The PDK used here is ASAP7 with modified .lib files: the timing, capacitance and power values were changed, while the .lef, .gds and wire RC files are unchanged. All results below are for the modified .lib, and differ from what the original PDK gives.

`config.mk`:
```
export PLATFORM = asap7
export DESIGN_NAME = reg_shift_univ
export DESIGN_NICKNAME = d
export VERILOG_FILES = /design/src/rtl/reg_shift_univ.sv
export SDC_FILE = /design/constraint.sdc
export NUM_CORES = 1
export LEC_CHECK = 0
export ABC_AREA = 1
export BUFFER_PORTS_ARGS = -buffer_cell BUFx2_ASAP7_75t_R
export CORE_AREA = 1 1 7.2 10.4
export CORNER = WC
export CTS_CLUSTER_DIAMETER = 15
export CTS_CLUSTER_SIZE = 8
export DETAILED_ROUTE_END_ITERATION = 6
export DIE_AREA = 0 0 8.2 11.4
export GPL_TIMING_DRIVEN = 0
export PLACE_DENSITY = 0.94
export SLEW_MARGIN = 20
export SYNTH_ARGS = -nofsm -noshare
export SYNTH_HDL_FRONTEND = slang
export SYNTH_SLANG_ARGS = --single-unit
export WC_NLDM_LIB_FILES = /design/modified/asap7sc7p5t_AO_RVT_SS_nldm_211120.lib /design/modified/asap7sc7p5t_INVBUF_RVT_SS_nldm_220122.lib /design/modified/asap7sc7p5t_OA_RVT_SS_nldm_211120.lib /design/modified/asap7sc7p5t_SIMPLE_RVT_SS_nldm_211120.lib /design/modified/asap7sc7p5t_SEQ_RVT_SS_nldm_220123.lib
```
`constraint.sdc`:
```
# times in ps, capacitances in fF
create_clock -name clk -period 1181 [get_ports clk]
set_input_delay 177.15 -clock clk [delete_from_list [all_inputs] [get_ports clk]]
set_output_delay 177.15 -clock clk [all_outputs]
set_load 5 [all_outputs]
```
`src/rtl/reg_shift_univ.sv`:
```
// General-purpose datapath register with parallel load and multi-cycle shift/rotate.
// A small FSM steps the register one bit per cycle and reports completion through busy/done.
module reg_shift_univ #(
  parameter  int WIDTH = 16,
  localparam int SHW   = $clog2(WIDTH)
) (
  input  logic             clk,
  input  logic             rst,
  input  logic             ld,
  input  logic [WIDTH-1:0] d,
  input  logic             start,
  input  logic [2:0]       op,
  input  logic [SHW-1:0]   amt,
  input  logic             sin,
  output logic [WIDTH-1:0] q,
  output logic             busy,
  output logic             done,
  output logic             sout
);

  localparam logic [2:0] OP_SLL = 3'b001;
  localparam logic [2:0] OP_SRL = 3'b010;
  localparam logic [2:0] OP_SRA = 3'b011;
  localparam logic [2:0] OP_ROL = 3'b100;
  localparam logic [2:0] OP_ROR = 3'b101;

  typedef enum logic [1:0] {
    IDLE  = 2'b00,
    SHIFT = 2'b01,
    DONE  = 2'b10
  } state_t;

  state_t           state;
  logic [2:0]       op_lat;
  logic [SHW-1:0]   count;
  logic             shift_op;

  // One single-bit step; result is {bit shifted out, next register value}.
  function automatic logic [WIDTH:0] step(
    input logic [2:0]       f_op,
    input logic [WIDTH-1:0] f_q,
    input logic             f_sin,
    input logic             f_sout
  );
    logic [WIDTH:0] r;
    case (f_op)
      OP_SLL:  r = {f_q[WIDTH-1], f_q[WIDTH-2:0], f_sin};
      OP_SRL:  r = {f_q[0], f_sin, f_q[WIDTH-1:1]};
      OP_SRA:  r = {f_q[0], f_q[WIDTH-1], f_q[WIDTH-1:1]};
      OP_ROL:  r = {f_q[WIDTH-1], f_q[WIDTH-2:0], f_q[WIDTH-1]};
      OP_ROR:  r = {f_q[0], f_q[0], f_q[WIDTH-1:1]};
      default: r = {f_sout, f_q};
    endcase
    return r;
  endfunction

  assign shift_op = (op >= OP_SLL) && (op <= OP_ROR);
  assign busy     = (state == SHIFT);
  assign done     = (state == DONE);

  always_ff @(posedge clk or negedge rst) begin
    if (!rst) begin
      state  <= IDLE;
      q      <= '0;
      sout   <= 1'b0;
      op_lat <= 3'b000;
      count  <= '0;
    end else begin
      case (state)
        IDLE: begin
          if (ld) begin
            q <= d;
          end else if (start) begin
            // Zero-length or NOP requests still produce a completion pulse.
            if (shift_op && (amt != '0)) begin
              op_lat <= op;
              count  <= amt;
              state  <= SHIFT;
            end else begin
              state <= DONE;
            end
          end
        end
        SHIFT: begin
          {sout, q} <= step(op_lat, q, sin, sout);
          count     <= count - SHW'(1);
          if (count == SHW'(1)) begin
            state <= DONE;
          end
        end
        DONE: begin
          state <= IDLE;
        end
        default: begin
          state <= IDLE;
        end
      endcase
    end
  end

endmodule

```
`asap7_excerpts/config.mk`:
```
# From asap7/config.mk (excerpt)
# The design's config.mk overrides what is set with ?=.
export DONT_USE_CELLS          = *x1p*_ASAP7* *xp*_ASAP7*
export DONT_USE_CELLS          += SDF* ICG*
export IO_PLACER_H             ?= M4
export IO_PLACER_V             ?= M5
export PLACE_DENSITY ?= 0.60
export MIN_ROUTING_LAYER       ?= M2
export MIN_CLK_ROUTING_LAYER   ?= M4
export MAX_ROUTING_LAYER       ?= M7
```
`asap7_excerpts/tech.lef`:
```
# From asap7/lef/asap7_tech_1x_201209.lef (excerpt)
LAYER M1
  TYPE ROUTING ;
  DIRECTION VERTICAL ;
  PITCH 0.036 ;
  WIDTH 0.018 ;
END M1
LAYER M2
  TYPE ROUTING ;
  DIRECTION HORIZONTAL ;
  WIDTH 0.018 ;
  PITCH 0.045 0.036 ;
END M2
LAYER M3
  TYPE ROUTING ;
  DIRECTION VERTICAL ;
  PITCH 0.036 ;
  WIDTH 0.018 ;
END M3
LAYER M4
  TYPE ROUTING ;
  DIRECTION HORIZONTAL ;
  PITCH 0.048 ;
  WIDTH 0.024 ;
END M4
LAYER M5
  TYPE ROUTING ;
  DIRECTION VERTICAL ;
  PITCH 0.048 ;
  WIDTH 0.024 ;
END M5
LAYER M6
  TYPE ROUTING ;
  DIRECTION HORIZONTAL ;
  PITCH 0.064 ;
  WIDTH 0.032 ;
END M6
LAYER M7
  TYPE ROUTING ;
  DIRECTION VERTICAL ;
  PITCH 0.064 ;
  WIDTH 0.032 ;
  TYPE ROUTING ;
  DIRECTION VERTICAL ;
END M7
# From asap7/lef/asap7sc7p5t_28_R_1x_220121a.lef (excerpt)
SITE asap7sc7p5t
  CLASS CORE ;
  SIZE 0.054 BY 0.270 ;
END asap7sc7p5t
```
`asap7_excerpts/setRC.tcl`:
```
# From asap7/setRC.tcl (excerpt)
# kohm/um and fF/um, for estimates until the routed wires are extracted.
set_layer_rc -layer M2 -resistance 4.62311E-02 -capacitance 1.84542E-01
set_layer_rc -layer M3 -resistance 3.63251E-02 -capacitance 1.53955E-01
set_layer_rc -layer M4 -resistance 2.03083E-02 -capacitance 1.89434E-01
set_layer_rc -layer M5 -resistance 1.93005E-02 -capacitance 1.71593E-01
set_layer_rc -layer M6 -resistance 1.18619E-02 -capacitance 1.76146E-01
set_layer_rc -layer M7 -resistance 1.25311E-02 -capacitance 1.47030E-01
set_wire_rc -signal -resistance 3.23151E-02 -capacitance 1.73323E-01
set_wire_rc -clock -resistance 5.13971E-02 -capacitance 1.44549E-01
```
`asap7_excerpts/modified/cells.lib`:
```
/* modified .lib (not the original values) */
/* Excerpt of the modified library that the flow read. It holds, for a selection of cell families,
   the type with the most total area after synthesis of the first run. Some cells of the worst setup
   path after synthesis of the first run are included. Delay tables are given for some arcs of that
   path, cut to the rows and columns near its slews and loads. Where several tables fit an arc's
   edges, the slowest sets its delay; tables that set no delay on this path are left out. Further
   tables are examples, with their first few index points only. All files have the units and
   conditions of the first. Other cells, attributes and tables are omitted. */
/* /design/modified/asap7sc7p5t_AO_RVT_SS_nldm_211120.lib (modified) */
library (asap7sc7p5t_AO_RVT_SS_nldm_211120) {
  delay_model : table_lookup;
  capacitive_load_unit (1,ff);
  leakage_power_unit : "1pW";
  time_unit : "1ps";
  voltage_unit : "1V";
  input_threshold_pct_fall : 50;
  input_threshold_pct_rise : 50;
  nom_voltage : 0.63;
  output_threshold_pct_fall : 50;
  output_threshold_pct_rise : 50;
  slew_lower_threshold_pct_fall : 10;
  slew_lower_threshold_pct_rise : 10;
  slew_upper_threshold_pct_fall : 90;
  slew_upper_threshold_pct_rise : 90;
  lu_table_template (delay_template_7x7_x1) {
    variable_1 : input_net_transition;
    variable_2 : total_output_net_capacitance;
  }
  cell (AOI21x1_ASAP7_75t_R) {
    area : 0.11664;
    leakage_power () {
      value : 2080.09;
    }
    pin (Y) {
      direction : output;
      function : "(!A1 * !B) + (!A2 * !B)";
      timing () {
        related_pin : "B";
        timing_sense : negative_unate;
        timing_type : combinational;
        when : "(A1 * !A2)";
        cell_rise (delay_template_7x7_x1) {
          index_1 ("20, 40, 80");
          index_2 ("0.36, 0.72");
          values ( \
            "17.0664, 19.4792", \
            "21.4104, 24.5949", \
            "26.7855, 31.1011" \
          );
        }
      }
    }
    pin (A1) {
      direction : input;
      capacitance : 1.25593;
    }
    pin (A2) {
      direction : input;
      capacitance : 1.08013;
    }
    pin (B) {
      direction : input;
      capacitance : 1.30095;
    }
  }
}
/* /design/modified/asap7sc7p5t_INVBUF_RVT_SS_nldm_220122.lib (modified) */
library (asap7sc7p5t_INVBUF_RVT_SS_nldm_211120) {
  lu_table_template (delay_template_7x7_x1) {
    variable_1 : input_net_transition;
    variable_2 : total_output_net_capacitance;
  }
  cell (BUFx2_ASAP7_75t_R) {
    area : 0.0729;
    leakage_power () {
      value : 2187.64;
    }
    pin (Y) {
      direction : output;
      function : "A";
    }
    pin (A) {
      direction : input;
      capacitance : 0.572345;
    }
  }
  cell (BUFx6f_ASAP7_75t_R) {
    area : 0.1458;
    pin (Y) {
      direction : output;
      function : "A";
      timing () {
        related_pin : "A";
        timing_sense : positive_unate;
        timing_type : combinational;
        cell_rise (delay_template_7x7_x1) {
          index_1 ("40, 80, 160");
          index_2 ("5.76, 11.52");
          values ( \
            "48.4274, 57.4177", \
            "61.0337, 70.1516", \
            "78.8669, 88.2612" \
          );
        }
      }
    }
    pin (A) {
      direction : input;
      capacitance : 1.26474;
    }
  }
  cell (INVx1_ASAP7_75t_R) {
    area : 0.04374;
    leakage_power () {
      value : 1117.31;
    }
    pin (Y) {
      direction : output;
      function : "!A";
      timing () {
        related_pin : "A";
        timing_sense : negative_unate;
        timing_type : combinational;
        cell_fall (delay_template_7x7_x1) {
          index_1 ("40, 80, 160");
          index_2 ("0.72, 1.44");
          values ( \
            "15.8074, 20.7095", \
            "21.3176, 28.3843", \
            "28.8475, 38.6054" \
          );
        }
      }
    }
    pin (A) {
      direction : input;
      capacitance : 0.561403;
    }
  }
}
/* /design/modified/asap7sc7p5t_OA_RVT_SS_nldm_211120.lib (modified) */
library (asap7sc7p5t_OA_RVT_SS_nldm_211120) {
  lu_table_template (delay_template_7x7_x1) {
    variable_1 : input_net_transition;
    variable_2 : total_output_net_capacitance;
  }
  power_lut_template (power_template_7x7_x1) {
    variable_1 : input_transition_time;
    variable_2 : total_output_net_capacitance;
  }
  cell (OAI21x1_ASAP7_75t_R) {
    area : 0.11664;
    leakage_power () {
      value : 2539.25;
    }
    pin (Y) {
      direction : output;
      function : "(!A1 * !A2) + (!B)";
      timing () {
        related_pin : "B";
        timing_sense : negative_unate;
        timing_type : combinational;
        when : "(!A1 * A2)";
        cell_rise (delay_template_7x7_x1) {
          index_1 ("20, 40");
          index_2 ("5.76, 11.52");
          values ( \
            "30.9469, 49.8931", \
            "38.5456, 57.6554" \
          );
        }
      }
      internal_power () {
        related_pin : "B";
        when : "(!A1 * A2)";
        rise_power (power_template_7x7_x1) {
          index_1 ("5, 10, 20");
          index_2 ("0.72, 1.44");
          values ( \
            "0.234282, 0.237213", \
            "0.230117, 0.233042", \
            "0.224501, 0.228442" \
          );
        }
      }
    }
    pin (A1) {
      direction : input;
      capacitance : 0.894569;
    }
    pin (A2) {
      direction : input;
      capacitance : 0.760699;
    }
    pin (B) {
      direction : input;
      capacitance : 1.01578;
    }
  }
}
/* /design/modified/asap7sc7p5t_SIMPLE_RVT_SS_nldm_211120.lib (modified) */
library (asap7sc7p5t_SIMPLE_RVT_SS_nldm_211120) {
  lu_table_template (delay_template_7x7_x1) {
    variable_1 : input_net_transition;
    variable_2 : total_output_net_capacitance;
  }
  power_lut_template (power_template_7x7_x1) {
    variable_1 : input_transition_time;
    variable_2 : total_output_net_capacitance;
  }
  cell (AND2x2_ASAP7_75t_R) {
    area : 0.08748;
    leakage_power () {
      value : 3319.94;
    }
    pin (Y) {
      direction : output;
      function : "(A * B)";
    }
    pin (A) {
      direction : input;
      capacitance : 0.487771;
    }
    pin (B) {
      direction : input;
      capacitance : 0.534523;
    }
  }
  cell (AND3x2_ASAP7_75t_R) {
    area : 0.10206;
    pin (Y) {
      direction : output;
      function : "(A * B * C)";
      timing () {
        related_pin : "C";
        timing_sense : positive_unate;
        timing_type : combinational;
        cell_rise (delay_template_7x7_x1) {
          index_1 ("5, 10");
          index_2 ("5.76, 11.52, 23.04");
          values ( \
            "81.6437, 108.724, 160.402", \
            "83.3495, 110.467, 162.125" \
          );
        }
      }
    }
    pin (A) {
      direction : input;
      capacitance : 0.597394;
    }
    pin (B) {
      direction : input;
      capacitance : 0.555335;
    }
    pin (C) {
      direction : input;
      capacitance : 0.591022;
    }
  }
  cell (NAND2x1_ASAP7_75t_R) {
    area : 0.08748;
    leakage_power () {
      value : 1519.65;
    }
    pin (Y) {
      direction : output;
      function : "(!A) + (!B)";
      timing () {
        related_pin : "A";
        timing_sense : negative_unate;
        timing_type : combinational;
        cell_rise (delay_template_7x7_x1) {
          index_1 ("5, 10");
          index_2 ("0.72, 1.44, 2.88");
          values ( \
            "19.0212, 25.0526, 36.8612", \
            "21.1105, 27.1937, 39.0513" \
          );
        }
      }
    }
    pin (A) {
      direction : input;
      capacitance : 1.13763;
    }
    pin (B) {
      direction : input;
      capacitance : 1.13707;
    }
  }
  cell (NOR2x1_ASAP7_75t_R) {
    area : 0.08748;
    leakage_power () {
      value : 1771.81;
    }
    pin (Y) {
      direction : output;
      function : "(!A * !B)";
      timing () {
        related_pin : "B";
        timing_sense : negative_unate;
        timing_type : combinational;
        cell_fall (delay_template_7x7_x1) {
          index_1 ("40, 80, 160");
          index_2 ("0.72, 1.44, 2.88");
          values ( \
            "17.508, 21.9314, 28.8402", \
            "23.7098, 29.9376, 39.4186", \
            "32.6729, 41.1677, 54.5282" \
          );
        }
      }
      internal_power () {
        related_pin : "B";
        rise_power (power_template_7x7_x1) {
          index_1 ("5, 10");
          index_2 ("0.72, 1.44");
          values ( \
            "0.127135, 0.128985", \
            "0.123726, 0.125945" \
          );
        }
      }
    }
    pin (A) {
      direction : input;
      capacitance : 1.06243;
    }
    pin (B) {
      direction : input;
      capacitance : 1.07989;
    }
  }
  cell (TIEHIx1_ASAP7_75t_R) {
    area : 0.04374;
    leakage_power () {
      value : 1.83949;
    }
    pin (H) {
      direction : output;
      function : "1";
    }
  }
  cell (XOR2x2_ASAP7_75t_R) {
    area : 0.16038;
    leakage_power () {
      value : 5727.26;
    }
    pin (Y) {
      direction : output;
      function : "(A * !B) + (!A * B)";
      timing () {
        related_pin : "A";
        timing_sense : positive_unate;
        timing_type : combinational;
        when : "!B";
        cell_rise (delay_template_7x7_x1) {
          index_1 ("5, 10");
          index_2 ("1.44, 2.88, 5.76");
          values ( \
            "30.1288, 35.6977, 45.2928", \
            "31.4573, 37.0143, 46.6026" \
          );
        }
      }
    }
    pin (A) {
      direction : input;
      capacitance : 1.05907;
    }
    pin (B) {
      direction : input;
      capacitance : 1.12644;
    }
  }
}
/* /design/modified/asap7sc7p5t_SEQ_RVT_SS_nldm_220123.lib (modified) */
library (asap7sc7p5t_SEQ_RVT_SS_nldm_220123) {
  lu_table_template (delay_template_7x7) {
    variable_1 : input_net_transition;
    variable_2 : total_output_net_capacitance;
  }
  power_lut_template (passive_power_template_7x1) {
    variable_1 : input_transition_time;
  }
  cell (DFFASRHQNx1_ASAP7_75t_R) {
    area : 0.37908;
    leakage_power () {
      value : 7007.68;
    }
    pin (QN) {
      direction : output;
      function : "IQN";
      timing () {
        related_pin : "CLK";
        timing_sense : non_unate;
        timing_type : rising_edge;
        cell_rise (delay_template_7x7) {
          index_1 ("5, 10");
          index_2 ("0.72, 1.44");
          values ( \
            "76.9193, 85.2127", \
            "78.7982, 87.1066" \
          );
        }
      }
    }
    pin (CLK) {
      direction : input;
      capacitance : 0.433982;
      internal_power () {
        when : "(!D * !RESETN * !SETN * !QN)";
        rise_power (passive_power_template_7x1) {
          index_1 ("5, 10");
          values ( \
            "0.129483, 0.128525" \
          );
        }
      }
    }
    pin (D) {
      direction : input;
      capacitance : 0.527811;
    }
    pin (RESETN) {
      direction : input;
      capacitance : 0.704025;
    }
    pin (SETN) {
      direction : input;
      capacitance : 1.02641;
    }
    ff (IQN,IQNN) {
      clear : "!SETN";
      clocked_on : "CLK";
      next_state : "!D";
      preset : "!RESETN";
    }
  }
}
```
The following results are with the modified .lib, not the original.
---- Use of the excerpt's cells after synthesis of the first run ----
cells by type
  library cell      number  area of all instances (um^2)
  DFFASRHQNx1       26      9.856
  OAI21x1           49      5.715
  NOR2x1            55      4.811
  INVx1             60      2.624
  AOI21x1           21      2.449
  AND2x2            14      1.225
  BUFx2             6       0.437
  NAND2x1           5       0.437
  XOR2x2            2       0.321
  BUFx6f            2       0.292
  AND3x2            1       0.102
  TIEHIx1           1       0.044
  other types (11)  41      5.672
  total             283     33.986

---- Slew, load and delay along the worst setup path after synthesis of the first run ----
No wires, ideal clock.
start of the path
  path type ............................... input port to flip-flop
  input arrival ........................... 177.2 ps
arc by arc
  library cell  arc   edge in and out  slew at the input (ps)  load capacitance (fF)  cell delay (ps)
  AND3x2        C->Y  rise->rise       0.0                     5.91                   80.6
  INVx1         A->Y  rise->fall       75.1                    1.02                   23.4
  OAI21x1       B->Y  fall->rise       24.7                    6.66                   35.7
  BUFx6f        A->Y  rise->rise       107.0                   10.80                  75.1
  NOR2x1        B->Y  rise->fall       45.5                    1.30                   22.1
  AOI21x1       B->Y  fall->rise       33.7                    0.53                   21.4
at the end point
  arrival time ............................ 435.6 ps
  data required time ...................... 1,142.8 ps
  path slack .............................. 707.2 ps

The following results are with the modified .lib, not the original.
==> impl_summary.log, run 1 <==
INFO  metric peak_supply_drop = 1.180 mV
INFO  metric top_usage_layer = M3
INFO  metric area_growth = 20.94%
INFO  metric ant_nets = 0
INFO  metric multiInputGateArea = approximately 20 um^2
INFO  metric chipHeight = 11.40 um
INFO  metric ordered_list_of_cells_on_the_worst_path = INVx2 > NOR2x2 > BUFx2 > BUFx2
INFO  metric unrepaired_setup_endpoints_after_global_routing = no
INFO  metric place_congestion = 0.5243
INFO  metric ctsRootBufferMaster = BUFx2
INFO  metric grt_use_total = 8.568%
INFO  metric final.min_clock_period = 671.4 ps
INFO  metric cts.repair_timing.setup_buffer_count = 0
INFO  metric power_per_cell_area = 4676 nW/um^2
INFO  metric numCtsBuffers = 3
INFO  metric detailroute.via_count = about 2,500
INFO  metric cts_tree = done
INFO  metric m3_usage = 19.81%
INFO  metric critical-path-top-cell-by-count = BUFx2
INFO  metric clock_path_buffers = 2
INFO  metric max_slew.worst_pin.slew = 133.2 ps
INFO  metric power.leakage = a little over 500 nW
INFO  metric rows = 34
INFO  metric firstDrtPassIters = 2
INFO  metric layout.cells.most_common_list = INVx1, BUFx2, NOR2x1
INFO  metric synth.distinct_cells = 23
INFO  metric largest_fanout_on_the_critical_path = 10
INFO  metric portBuffers = 46
INFO  metric critical_path.slowest_cell = DFFASRHQNx1
INFO  metric post-route-worst-setup-slack = 509.6 ps
INFO  metric filler_instances = between 300 and 400
INFO  metric post_layout_cell_count = 428
INFO  metric cts-hold-fix-buffers = 0
INFO  metric maxCapViolCount = 0
INFO  metric worst_ep_required_time = 1004 ps
INFO  metric design.core.area = 56.51 um^2
INFO  metric dpl.hpwl = 512.2 um
INFO  metric report.final.hold_viol_count = 0
INFO  metric detailedRoute.firstIterationViolations = 26
INFO  metric pre_cts_slack = 640.6 ps
INFO  metric run_status = finished clean
INFO  metric die_footprint = 93.48 um^2
INFO  metric worst_path_class_setup = flip-flop to primary output
INFO  metric cts.clk_slew.worst_paths = between 90 and 100 ps
INFO  metric final_util = 72.73%
INFO  metric latest_clock_arrival_within_the_worst_skew_pair = 106 ps
INFO  metric reg2reg_setup_slack = roughly 700 ps
INFO  metric placed_cells = 422
INFO  metric die_width = 8.200 um
INFO  metric tritoncts_num_sinks = 26
INFO  metric synthesis.area = 33.99 um^2
INFO  metric fin_worst_skew = 10.27 ps
INFO  metric post_synth.cell_area_avg = 0.1201 um^2
INFO  metric finalMaxSlewViolations = 0
INFO  metric maximum_number_of_pins_on_one_net_before_global_route_repair = 27
INFO  metric post-route-drc-count = 0
INFO  metric globalRoutem2Util = 16.21%
INFO  metric totalNegativeSetupSlack = 0 ps
INFO  metric grt_use_m4 = 1.682%
INFO  metric cp-start-kind = flip-flop
INFO  metric layout_worst_path_cycle_share = a little under three fifths
INFO  metric post_drt_wl_per_cell = 1.486 um
INFO  metric via_per_inst = 5.839
INFO  metric layout.area.seq = between 9 and 10 um^2
INFO  metric min-delay-path-class = input port to async pin
INFO  metric worst_ep_arrival_time = 494 ps
INFO  metric ff_latch_count_synth = 26
INFO  metric cts-resized-gates = 0
INFO  metric overflow = 0
INFO  metric max_clock_freq = roughly 1500 MHz
INFO  metric timing.critical_path.slowest_cell_delay = between 100 and 150 ps
INFO  metric totalWireLength = 636 um
INFO  metric synthCells = between 200 and 300
INFO  metric ys_seq_area_share = 29.00%
INFO  metric setup_violations = 0
INFO  metric grt_first_pass_wirelength = 1057 um
INFO  metric drive_gt1_share = 24.17%
INFO  metric synth-warning-count = 1
INFO  metric worst_rel_slew_slack = 58.38%
INFO  metric fin_nets = about 390
INFO  metric cts_max_level = 1
INFO  metric layout.cells.most_common = INVx1
INFO  metric antenna-diode-count = 0
INFO  metric number_of_global_route_vias_before_repair = approximately 2,500
INFO  metric worstSetupEndpointType = primary output
INFO  metric io_pins = 47
INFO  metric initial_utilization = 60.14%
-- metrics by stage --
stage	hold slack, ps	area [um^2]	power, mW
2_1_floorplan	88.66	35.08	0.1596
3_3_place_gp	92.78	40.42	0.1795
3_5_place_dp	94.01	40.42	0.1821
4_1_cts	91.70	40.81	0.1925
5_1_grt	50.41	41.10	0.2009
6_report	55.16	41.10	0.1922
-- report_power, final --
part           switching, mW  internal (mW)  total [mW]
sequential            0.0119         0.0225      0.0345
combinational          0.101         0.0459       0.148
clock                0.00634        0.00379      0.0101
-- worst max-delay path, delay by kind of cell, from the launching register on --
family,cells,cell delay [ps]
buffers and inverters,3,219
DFF,1,131
and+or+nand+nor,1,35
-- logic make-up (layout without fill, tap and decap cells) --
group	Yosys count	after routing	synth area share, %
AO/OA/AOI/OAI	78	78	26.30
XOR/XNOR	3	3	1.416
buffers and inverters	74	126	11.84
AND/OR/NAND/NOR	101	101	31.32
flip-flops	26	26	29.00
other	1	26	0.1287
-- per-layer routing --
| metal | wire, um | part of all wire, % |
|---|---|---|
| M7 | 0 | 0 |
| M6 | 0 | 0 |
| M5 | 32 | 5.0 |
| M4 | 46 | 7.2 |
| M3 | 360 | 57 |
| M2 | 197 | 31 |
-- synthesized netlist by cell type --
| cell type | n | area share (%) |
|---|---|---|
| AND2x2 | 14 | 3.6 |
| AND3x1 | 1 | 0.26 |
| AND3x2 | 1 | 0.30 |
| AO21x1 | 6 | 1.5 |
| AOI21x1 | 21 | 7.2 |
| BUFx12f | 1 | 0.77 |
| BUFx2 | 6 | 1.3 |
| BUFx3 | 2 | 0.51 |
| BUFx4f | 1 | 0.34 |
| BUFx6f | 2 | 0.86 |
| DFFASRHQNx1 | 26 | 29 |
| INVx1 | 60 | 7.7 |
| INVx2 | 2 | 0.34 |
| NAND2x1 | 5 | 1.3 |
| NOR2x1 | 55 | 14 |
| NOR2x2 | 2 | 0.86 |
| NOR3x1 | 23 | 11 |
| OA21x2 | 1 | 0.30 |
| OAI21x1 | 49 | 17 |
| OAI22x1 | 1 | 0.43 |
| TIEHIx1 | 1 | 0.13 |
| XNOR2x2 | 1 | 0.47 |
| XOR2x2 | 2 | 0.94 |
-- area by class of cell --
cell class | instances | area share, %
multi-input combinational | 182 | 48.81
sequential | 26 | 23.98
timing repair buffer | 48 | 8.868
inverter | 62 | 6.669
tap | 68 | 4.824
buffer | 12 | 3.122
tie | 26 | 2.767
clock buffer | 4 | 0.9578
-- sequential cells by signal, indices dropped and copies added (netlist names) --
register	flops
op_lat	3
state	2
count	4
q	16
sout	1
-- worst paths after layout --
path,startpoint,end,cells after the start
max in group asynchronous,rst,q[13],3
min in group clk,count[0],count[0],1
worst min register to register,count[0],count[0],1
worst max register to register,op_lat[2],q[7],7
worst max-delay path,state[1],busy,4
worst min-delay path,rst,q[4],1
Power figures use the tool's default switching activity.
==> run 2, diff against run 1 <==
--- a/config.mk
+++ b/config.mk
@@ -7,14 +7,14 @@
 export LEC_CHECK = 0
 export ABC_AREA = 1
 export BUFFER_PORTS_ARGS = -buffer_cell BUFx2_ASAP7_75t_R
-export CORE_AREA = 1 1 7.2 10.4
+export CORE_AREA = 1 1 7.5 10.8
 export CORNER = WC
 export CTS_CLUSTER_DIAMETER = 15
 export CTS_CLUSTER_SIZE = 8
 export DETAILED_ROUTE_END_ITERATION = 6
-export DIE_AREA = 0 0 8.2 11.4
+export DIE_AREA = 0 0 8.5 11.8
 export GPL_TIMING_DRIVEN = 0
-export PLACE_DENSITY = 0.94
+export PLACE_DENSITY = 0.88
 export SLEW_MARGIN = 20
 export SYNTH_ARGS = -nofsm -noshare
 export SYNTH_HDL_FRONTEND = slang
==> constraint.sdc (replaced) <==
# times in ps, capacitances in fF
create_clock -name clk -period 620 [get_ports clk]
set_input_delay 93 -clock clk [delete_from_list [all_inputs] [get_ports clk]]
set_output_delay 93 -clock clk [all_outputs]
set_load 5 [all_outputs]
The following results are with the modified .lib, not the original.
==> run 2 against run 1 <==
Compared with the run above: worst hold slack got worse by 43 ps; critical endpoint unchanged; combinational power up 89%; non-clock buffer count rose by 2; clock-buffer cell count unchanged; largest power group unchanged; sequential power increased by 92%; via count fell by 1.5%; design area grew 0.64%; utilization shrank 6.5 points; global-route usage about the same; final cell count grew 1.4%; critical path depth is the same.
==> impl_summary.log, run 2 (synthesis results as in run 1) <==
INFO  metric setup_violations = 0 (unchanged)
INFO  metric worstSetupEndpointType = primary output
INFO  metric worst_r2r_start = state[1]
INFO  metric critical_path.startpoint = state[1]
INFO  metric max_slew.worst_pin.slew = 131.6 ps (-1.605 ps)
INFO  metric cts.clk_slew.worst_paths = 96 ps (+3 ps)
INFO  metric totalWireLength = 636 um (unchanged)
INFO  metric cp-start-kind = flip-flop
INFO  metric cts-resized-gates = 0 (unchanged)
INFO  metric worstHoldEndpoint = op_lat[0]
INFO  metric tritoncts_num_sinks = 26 (unchanged)
INFO  metric ant_nets = 0 (unchanged)
INFO  metric overflow = 0 (unchanged)
INFO  metric ordered_list_of_cells_on_the_worst_path = INVx2 > NOR2x2 > BUFx2 > BUFx2
INFO  metric grt_use_total = 8.545% (-0.022 points)
INFO  metric maximum_number_of_pins_on_one_net_before_global_route_repair = 27 (unchanged)
INFO  metric post-route-drc-count = 0 (unchanged)
INFO  metric critical_path.slowest_cell = DFFASRHQNx1
INFO  metric layout.cells.most_common_list = INVx1, BUFx2, NOR2x1
INFO  metric power_per_cell_area = 8835 nW/um^2 (+89%)
INFO  metric place_congestion = 0.5229 (-0.27%)
INFO  metric holdCritStartpoint = op[0]
INFO  metric pre_cts_slack = 161.9 ps (-478.7 ps)
INFO  metric drive_gt1_share = 24.59% (+0.42 points)
INFO  metric min-delay-path-class = input port to flip-flop
INFO  metric largest_register = q
INFO  metric chipHeight = 11.80 um (+3.5%)
INFO  metric run_status = finished clean
INFO  metric worst_ep_arrival_time = 500 ps (+6 ps)
INFO  metric worst-r2r-cell-count = 6 (-1)
INFO  metric fin_area = 41.36 um^2 (+0.64%)
INFO  metric worst_rel_slew_slack = 58.88% (+0.50 points)
INFO  metric maxCapViolCount = 0 (unchanged)
INFO  metric worst_ep_required_time = 527 ps (-477 ps)
INFO  metric post-route-worst-setup-slack = 26.53 ps (-483.1 ps)
INFO  metric totalNegativeSetupSlack = 0 ps (unchanged)
INFO  metric detailedRoute.firstIterationViolations = 25 (-3.8%)
INFO  metric max_clock_freq = 1685 MHz
INFO  metric die_footprint = 100.3 um^2 (+7.3%)
INFO  metric io_pins = 47 (unchanged)
INFO  metric antenna-diode-count = 0 (unchanged)
INFO  metric finalMaxSlewViolations = 0 (unchanged)
INFO  metric reg2reg_setup_slack = 150 ps (-555 ps)
INFO  metric largest_reg_flops = 16 (unchanged)
INFO  metric fin_nets = 391 (+0.51%)
INFO  metric layout.cells.most_common = INVx1
INFO  metric ctsRootBufferMaster = BUFx2
INFO  metric layout_worst_path_cycle_share = 95.72%
INFO  metric dpl.hpwl = 527.4 um (+3.0%)
INFO  metric detailroute.via_count = 2,461 (-1.5%)
INFO  metric report.final.hold_viol_count = 0 (unchanged)
INFO  metric area_growth = 21.71%
INFO  metric rows = 36 (+5.9%)
INFO  metric firstDrtPassIters = 3 (+1)
INFO  metric latest_clock_arrival_within_the_worst_skew_pair = 107 ps (about the same)
INFO  metric worst-path-buf-inv = 3 (unchanged)
INFO  metric cts_max_level = 1 (unchanged)
INFO  metric peak_supply_drop = 2.075 mV (+76%)
INFO  metric numCtsBuffers = 3 (unchanged)
INFO  metric initial_utilization = 54.41% (-5.7 points)
INFO  metric design.core.area = 62.46 um^2 (+11%)
INFO  metric fin_worst_skew = 10.80 ps (+0.5299 ps)
INFO  metric cts_tree = done
INFO  metric critical-path-top-cell-by-count = BUFx2
INFO  metric worst_path_class_setup = flip-flop to primary output
INFO  metric critical_path.top_delay_family = buffers and inverters
INFO  metric grt_first_pass_wirelength = 1086 um (+2.7%)
INFO  metric worstHoldPathCells = 3
INFO  metric placement.cell_area = 40.53 um^2 (+0.29%)
INFO  metric unrepaired_setup_endpoints_after_global_routing = no
INFO  metric die_width = 8.500 um (+3.7%)
INFO  metric post_drt_wl_per_cell = 1.465 um (-1.4%)
INFO  metric reg.largest.list = q (16), count (4), op_lat (3)
INFO  metric timing.critical_path.depth = 4 (unchanged)
INFO  metric timing.critical_path.slowest_cell_delay = 134 ps (+2 ps)
INFO  metric clock_path_buffers = 2 (unchanged)
INFO  metric final.min_clock_period = 593.5 ps
INFO  metric via_per_inst = 5.671 (-2.9%)
INFO  metric power.leakage = 506.3 nW (+0.43%)
INFO  metric largest_fanout_on_the_critical_path = 10 (unchanged)
INFO  metric capture_instance_of_the_worst_register_to_register_path = q[6]
INFO  metric number_of_global_route_vias_before_repair = 2,547 (+0.83%)
INFO  metric portBuffers = 46 (unchanged)
-- run 2: how the worst max path moves through the flow --
stage / endpoint / slack, ps
2_1_floorplan: q[10] / 194
3_3_place_gp: busy / 164
3_5_place_dp: q[6] / 162
4_1_cts: busy / 26
5_1_grt: busy / 5
6_report: busy / 27
-- run 2: metal layers --
metal	track usage, %	up-vias	routed length [um]
M1	-	1009	-
M2	16.36	1327	199
M3	20.01	96	365
M4	1.456	29	37
M5	3.259	0	34
M6	0	0	0
M7	0	-	0
-- run 2: timing repair --
item / 4_1_cts / 5_1_grt
setup buffers: 0 / 0
endpoints found under the hold margin: 0 / 3
hold buffers: 0 / 2
-- run 2: power by group --
group	internal (mW)	switching [mW]
clock	0.00723	0.0124
combinational	0.0874	0.192
sequential	0.0430	0.0230
-- run 2: worst min-delay path: stages --
cell	delay [ps]
BUFx2	36
NOR3x1	18
NOR2x1	13
-- run 2: final cells by class --
| class | instances | area, um^2 |
|---|---|---|
| tie | 26 | 1.137 |
| sequential | 26 | 9.856 |
| timing repair buffer | 50 | 3.791 |
| clock buffer | 4 | 0.3937 |
| tap | 72 | 2.100 |
| multi-input combinational | 182 | 20.06 |
| inverter | 62 | 2.741 |
| buffer | 12 | 1.283 |
| fill | 365 | 21.10 |
-- run 2: metrics by stage --
step / utilization, % / total power, mW / std cells / hold slack, ps
6_report: 66.22 / 0.3655 / 434 / 11.87
5_1_grt: 66.22 / 0.3840 / 434 / 7.649
4_1_cts: 65.52 / 0.3663 / 430 / 7.647
3_5_place_dp: 64.89 / 0.3465 / 426 / 93.46
3_3_place_gp: 64.89 / 0.3420 / 426 / 91.61
2_1_floorplan: - / 0.3037 / 308 / 64.19
